[src/rtl/decoder_fsm_pkg.sv]
// decoder_fsm_pkg: shared encodings for the bb_core instruction sequencer.
package decoder_fsm_pkg;
    typedef enum logic [2:0] {
        S_IDLE   = 3'd0,
        S_FETCH  = 3'd1,
        S_DECODE = 3'd2,
        S_READ   = 3'd3,
        S_WRITE  = 3'd4,
        S_HALT   = 3'd5,
        S_ERROR  = 3'd6
    } state_t;
    typedef enum logic [1:0] {
        ACT_PAUSE   = 2'b00,
        ACT_WRITE   = 2'b01,
        ACT_READ_PC = 2'b10,
        ACT_READ_AR = 2'b11
    } act_t;
    localparam logic [1:0] MEM_PAUSE = 2'b00;
    localparam logic [1:0] MEM_READ  = 2'b01;
    localparam logic [1:0] MEM_WRITE = 2'b10;
    localparam logic ADDR_PC = 1'b0;
    localparam logic ADDR_AR = 1'b1;
endpackage

[src/rtl/decoder_fsm_unit_onehot_dec.sv]
// unit_onehot_dec: unit index to one-hot enable; index 0 or out of range gives all zeros.
module unit_onehot_dec #(
    parameter int UNIT_COUNT = 6,
    parameter int UNIT_BITS  = 3
) (
    input  logic [UNIT_BITS-1:0]  unit,
    output logic [UNIT_COUNT-1:0] onehot
);
    always_comb begin
        onehot = '0;
        for (int i = 1; i <= UNIT_COUNT; i++) onehot[i-1] = (unit == UNIT_BITS'(i));
    end
endmodule

[src/rtl/decoder_fsm.sv]
// decoder_fsm: fetch/decode/execute sequencer with memory wait states, halt/resume and timeout trap.
module decoder_fsm
    import decoder_fsm_pkg::*;
#(
    parameter int DATA_WIDTH = 8,
    parameter int UNIT_COUNT = 6,
    parameter int UNIT_BITS  = 3,
    parameter int IR_UNIT    = 1,
    parameter int PC_UNIT    = 6,
    parameter int TIMEOUT    = 16,
    parameter int TO_WIDTH   = 5
) (
    input  logic                  clk,
    input  logic                  rst_n,
    input  logic [DATA_WIDTH-1:0] i_ir,
    input  logic                  i_mem_ready,
    input  logic                  i_resume,
    output logic [1:0]            o_mem_action,
    output logic [UNIT_COUNT-1:0] o_unit_reg_input_en,
    output logic [UNIT_COUNT-1:0] o_unit_reg_output_en,
    output logic [UNIT_COUNT-1:0] o_unit_alu_output_en,
    output logic                  o_mem_addr_source,
    output logic                  o_pc_counter_en,
    output logic                  o_halted,
    output logic                  o_error,
    output logic [2:0]            o_state
);
    localparam logic [UNIT_COUNT-1:0] IR_OH = (IR_UNIT >= 1 && IR_UNIT <= UNIT_COUNT) ?
        UNIT_COUNT'(1) << (IR_UNIT - 1) : '0;

    state_t                  st, nxt;
    act_t                    act;
    logic                    alu;
    logic [UNIT_BITS-1:0]    unit;
    logic [TO_WIDTH-1:0]     cnt;
    logic [UNIT_COUNT-1:0]   unit_oh;
    logic [1:0]              ir_act;
    logic                    mem_st, timeout;

    assign ir_act = i_ir[DATA_WIDTH-1:DATA_WIDTH-2];

    unit_onehot_dec #(.UNIT_COUNT(UNIT_COUNT), .UNIT_BITS(UNIT_BITS)) u_dec (
        .unit(unit),
        .onehot(unit_oh)
    );

    always_comb begin
        mem_st = st inside {S_FETCH, S_READ, S_WRITE};
        timeout = (TIMEOUT != 0) && (cnt == TO_WIDTH'(TIMEOUT - 1)) && !i_mem_ready;
        nxt = st;
        case (st)
            S_IDLE:   nxt = S_FETCH;
            S_FETCH:  nxt = i_mem_ready ? S_DECODE : S_FETCH;
            S_DECODE: nxt = ir_act[1] ? S_READ : ir_act[0] ? S_WRITE :
                            (i_ir[UNIT_BITS-1:0] == UNIT_BITS'(PC_UNIT)) ? S_FETCH : S_HALT;
            S_READ:   nxt = !i_mem_ready ? S_READ :
                            (unit == UNIT_BITS'(IR_UNIT)) ? S_DECODE : S_FETCH;
            S_WRITE:  nxt = i_mem_ready ? S_FETCH : S_WRITE;
            S_HALT:   nxt = i_resume ? S_FETCH : S_HALT;
            default:  nxt = S_ERROR;
        endcase
        if (mem_st && timeout) nxt = S_ERROR;
    end

    // Staying in a memory state implies ready was low, so the wait count only needs mem_st.
    always_ff @(posedge clk or negedge rst_n) begin
        if (!rst_n) begin
            st   <= S_IDLE;
            act  <= ACT_PAUSE;
            alu  <= 1'b0;
            unit <= '0;
            cnt  <= '0;
        end else begin
            st  <= nxt;
            cnt <= (nxt == st) ? cnt + TO_WIDTH'(mem_st) : '0;
            if (st == S_DECODE) begin
                act  <= act_t'(ir_act);
                alu  <= i_ir[DATA_WIDTH-3];
                unit <= i_ir[UNIT_BITS-1:0];
            end
        end
    end

    always_comb begin
        o_mem_action         = MEM_PAUSE;
        o_unit_reg_input_en  = '0;
        o_unit_reg_output_en = '0;
        o_unit_alu_output_en = '0;
        o_mem_addr_source    = ADDR_AR;
        o_pc_counter_en      = 1'b0;
        case (st)
            S_FETCH: begin
                o_mem_action        = MEM_READ;
                o_mem_addr_source   = ADDR_PC;
                o_unit_reg_input_en = IR_OH;
                o_pc_counter_en     = i_mem_ready;
            end
            S_READ: begin
                o_mem_action        = MEM_READ;
                o_mem_addr_source   = act[0];
                o_unit_reg_input_en = unit_oh;
                o_pc_counter_en     = i_mem_ready && !act[0];
            end
            S_WRITE: begin
                o_mem_action         = MEM_WRITE;
                o_unit_alu_output_en = alu ? unit_oh : '0;
                o_unit_reg_output_en = alu ? '0 : unit_oh;
            end
            default: ;
        endcase
    end

    assign o_halted = (st == S_HALT);
    assign o_error  = (st == S_ERROR);
    assign o_state  = st;
endmodule

[config.mk]
export PLATFORM = asap7
export DESIGN_NAME = decoder_fsm
export DESIGN_NICKNAME = d
export VERILOG_FILES = /design/src/rtl/decoder_fsm_pkg.sv /design/src/rtl/decoder_fsm_unit_onehot_dec.sv /design/src/rtl/decoder_fsm.sv
export SDC_FILE = /design/constraint.sdc
export NUM_CORES = 1
export LEC_CHECK = 0
export BUFFER_PORTS_ARGS = -buffer_cell BUFx2_ASAP7_75t_R
export CAP_MARGIN = 30
export CORE_MARGIN = 1
export CORE_UTILIZATION = 50
export CORNER = TC
export DETAILED_ROUTE_END_ITERATION = 8
export PLACE_DENSITY = 0.9
export SETUP_SLACK_MARGIN = 40.0
export SLEW_MARGIN = 30
export SYNTH_ARGS = -nofsm -noshare
export SYNTH_HDL_FRONTEND = slang
export SYNTH_HIERARCHICAL = 1
export SYNTH_MINIMUM_KEEP_SIZE = 0
export SYNTH_SLANG_ARGS = --single-unit
[constraint.sdc]
# times in ps, capacitances in fF
create_clock -name clk -period 395 [get_ports clk]
set_input_delay 19.75 -clock clk [delete_from_list [all_inputs] [get_ports clk]]
set_output_delay 19.75 -clock clk [all_outputs]
set_load 2 [all_outputs]
==> run summary <==
The number of nets in the final layout came out at 189. The flip-flop and latch count after synthesis is 13. The clock latency on the worst-skew pair came out at 42 ps. The largest vdd supply drop is 5580 uV. The number of detailed-routing iterations run before antenna repair came out at 2. The number of buffers on the longest clock path came out at 2. The count of final hold-check violations is 0. The largest single stage delay on the critical path is between 80 and 90 ps. The count of H-tree levels built during CTS is 1.

The final global-route overflow total is 0. In this run the core area contains 19 standard-cell rows. For this run, the number of standard cells in the final layout without fillers is 214. Data arrives at the worst endpoint at 347 ps. Setup repair after global routing left no endpoint under its margin. The largest area contributor in the netlist is DFFASRHQNx1_ASAP7_75t_R.

The synthesized area came out at 14.9 sq um. The total chip power came out at 275 uW. The clock sink total is 13.

The routed wire length came out at 325 um. The cell area reported after detailed placement is 18.8 sq um. After clock tree synthesis, the clock-pin slew on the worst setup and hold paths is ~25 ps.

Adding up every negative setup slack in the final design gives 0 ps. Sorting the synthesized cells by area gives the leading types as DFFASRHQNx1_ASAP7_75t_R, AND3x1_ASAP7_75t_R, AND2x2_ASAP7_75t_R. Broken down by cell family, the worst path's largest delay share belongs to simple AND/OR/NAND/NOR gates.

The count of vias placed by the detailed router is 1335. The number of buffers added by the clock tree synthesis step came out at 3. The final estimated routing congestion in global placement is 0.537.

The depth of the most critical reg-to-reg path is 7. The category of the worst setup path launch point is a flop. Traced cell by cell, the critical path runs through BUFx3 -> NOR2x1 -> AND2x2 -> AO32x1 -> OAI21x1 -> AOI221x1 -> AND4x2. The die extent in y came out at 7.45 um. The worst setup path startpoint is o_state[1]$_DFF_PN0_. The count of buffers added on input and output ports is 36. The post-route clock skew came out at between 3 and 4 ps. TritonCTS built the clock tree. The core outline area came out at roughly 28 sq um. The worst max-slew margin expressed relative to the limit came out at 62.1%. Power spread over the standard cell area amounts to 14200 nW/um^2.

The area growth from synthesis to layout came out at 30.7%. The tree is rooted in a BUFx2_ASAP7_75t_R. The post-synthesis cell count came out at 123. The number of max-cap violations is 0. The fraction of post-synthesis cell area in the top cell type by area came out at 33.1%. The data required time of the critical path is about 420 ps. The average wire per standard cell came out at 1.52 um.

The standard cell with the maximum stage delay on the critical path is DFFASRHQNx1_ASAP7_75t_R. The total routing usage reported by global routing is roughly 7.3%. At the end of the flow the core is filled with cells to 70.2%. The number of cells on the critical path is 7. The number of antenna-violating nets in the routed design came out at 0. The part of the Yosys area used for sequential elements is 33.1%. The critical-path maximum fanout is 8. The number of buffers inserted to repair setup after CTS is 0.

The remaining design rule violation count came out at 0. For the pin with the worst max-slew slack, the measured transition is 121 ps. The number of instances in the placed design is between 200 and 250.

The first-pass GRT wire length is 542 um. Entering global routing, the biggest net connects 16 pins. The number of distinct library cells after synthesis is 27.

The number of global-route vias before repair came out at about 1200. The smallest clock period supported by the final layout is computed as 322 ps. The share of cells above drive strength 1 is 44.9%. The half-perimeter wire length of the detailed placement result came out at 268 um.

The final design instance area without fill is roughly 19 sq um. The critical path is of the reg -> reg type. Once the floorplan was initialized, standard cells occupied 53.7% of the core. The count of buffer and inverter cells on the critical path came out at 1. The width of the chip came out at ~7.5 um. The flow ran to the end, and the final reports show no timing, DRC or antenna violations.

The capturing element type of the critical path is a flop. In this run, the number of DRC markers left after iteration 0 of detailed routing was 24. 0 antenna diodes ended up in the layout. In the finished design, the share of the clock period the worst path needs comes to between 80% and 90%. The leakage power figure came out at 0.0153 uW. The number of vias per cell after detailed routing came out at 6.24. The number of warnings reported in the yosys synthesis log came out at 33. The die covers 55.5 sq um. The max-slew violation count came to 0.

The average cell area after synthesis came out at 0.121 sq um. The total of endpoints with negative setup slack in the final report is 0. Static timing analysis puts the maximum clock frequency at 3100 MHz. In this run the critical register-to-register path is launched from o_state[1]$_DFF_PN0_. The top-level port count came out at 39. The tightest min-delay check is of the in -> async type.
## layout make-up
type	count	area (sq um)
Sequential cell	13	4.93
Inverter	18	0.933
Multi-Input combinational cell	86	8.53
Clock buffer	4	0.292
Tap cell	38	1.11
Fill cell	149	8.27
Timing Repair Buffer	42	3.08
Tie cell	13	0.569
## metal layers
layer / vias up / wire [um] / global-route usage (%)
M2: 683 / 110 / 15.9
M3: 124 / 163 / 14.7
M7: - / 0 / 0
M1: 510 / - / -
M4: 18 / 38 / 1.96
M5: 0 / 13 / 2.96
M6: 0 / 0 / 0
## registers in the layout, summed over array words and instances, names as in the netlist
name / flops
act: 1
alu: 1
cnt: 5
o_state: 3
unit: 3
## metrics by stage
stage	hold slack (ps)	setup slack, ps
after global routing	8.86	60.6
after global placement	26.4	80.5
after detailed placement	27.2	78.1
final	7.26	72.7
after CTS	6.78	75.5
after floorplan	-1.41	121
## what timing repair did
item	4_1_cts	5_1_grt
hold buffers	5	0
resized for setup	0	0
endpoints found under the hold margin	16	0
## power by group
part / total (uW) / internal (uW) / switching (uW)
Sequential: 76.5 / 51.7 / 24.8
Combinational: 176 / 78.1 / 97.6
Clock: 22.9 / 10.3 / 12.6
## final timing paths
check | end | slack (ps)
worst max-delay path | cnt[2]$_DFF_PN0_ | 73
worst min-delay path | unit[0]$_DFFE_PN0P_ | 7
worst max register to register | cnt[2]$_DFF_PN0_ | 73
worst min register to register | cnt[2]$_DFF_PN0_ | 72
max in group asynchronous | cnt[2]$_DFF_PN0_ | 367
min in group clk | unit[0]$_DFFE_PN0P_ | 10
## synth_stat cells
master,count
XNOR2x2_ASAP7_75t_R,2
AO32x1_ASAP7_75t_R,2
OR3x1_ASAP7_75t_R,4
AND4x1_ASAP7_75t_R,2
NAND2x1_ASAP7_75t_R,4
OA21x2_ASAP7_75t_R,3
NOR2x1_ASAP7_75t_R,6
TIEHIx1_ASAP7_75t_R,1
AND2x2_ASAP7_75t_R,10
AND3x1_ASAP7_75t_R,21
NAND3x1_ASAP7_75t_R,1
BUFx6f_ASAP7_75t_R,1
DFFASRHQNx1_ASAP7_75t_R,13
XOR2x2_ASAP7_75t_R,2
AO21x2_ASAP7_75t_R,1
AO21x1_ASAP7_75t_R,9
AND4x2_ASAP7_75t_R,1
AOI21x1_ASAP7_75t_R,3
AND3x2_ASAP7_75t_R,7
AOI221x1_ASAP7_75t_R,1
INVx1_ASAP7_75t_R,12
OR3x2_ASAP7_75t_R,1
BUFx2_ASAP7_75t_R,4
OAI21x1_ASAP7_75t_R,4
INVx6_ASAP7_75t_R,1
OR4x1_ASAP7_75t_R,2
INVx2_ASAP7_75t_R,5
## logic make-up after synthesis
family | share of synthesized area (%)
AO/OA/AOI/OAI | 16.5
XOR/XNOR | 4.31
buffers and inverters | 9.22
flip-flops | 33.1
other | 0.294
AND/OR/NAND/NOR | 36.6
## worst register-to-register path: stages, from the launching register on
cell and delay (ps):
DFFASRHQNx1_ASAP7_75t_R 88, BUFx3_ASAP7_75t_R 38, NOR2x1_ASAP7_75t_R 25, AND2x2_ASAP7_75t_R 33
AO32x1_ASAP7_75t_R 29, OAI21x1_ASAP7_75t_R 14, AOI221x1_ASAP7_75t_R 35, AND4x2_ASAP7_75t_R 43
## placed cells by master, fill, tap and decap left out, drive strengths merged
master     Yosys  routed
OR3            5       5
DFFASRHQN     13      13
XOR2           2       2
AND4           3       3
NAND3          1       1
XNOR2          2       2
BUF            5      46
TIEHI          1      13
INV           18      18
AND2          10      10
OAI21          4       4
OA21           3       3
AO21          10      10
AO32           2       2
NAND2          4       4
AND3          28      28
NOR2           6       6
AOI221         1       1
OR4            2       2
AOI21          3       3
Power figures use the tool's default switching activity.
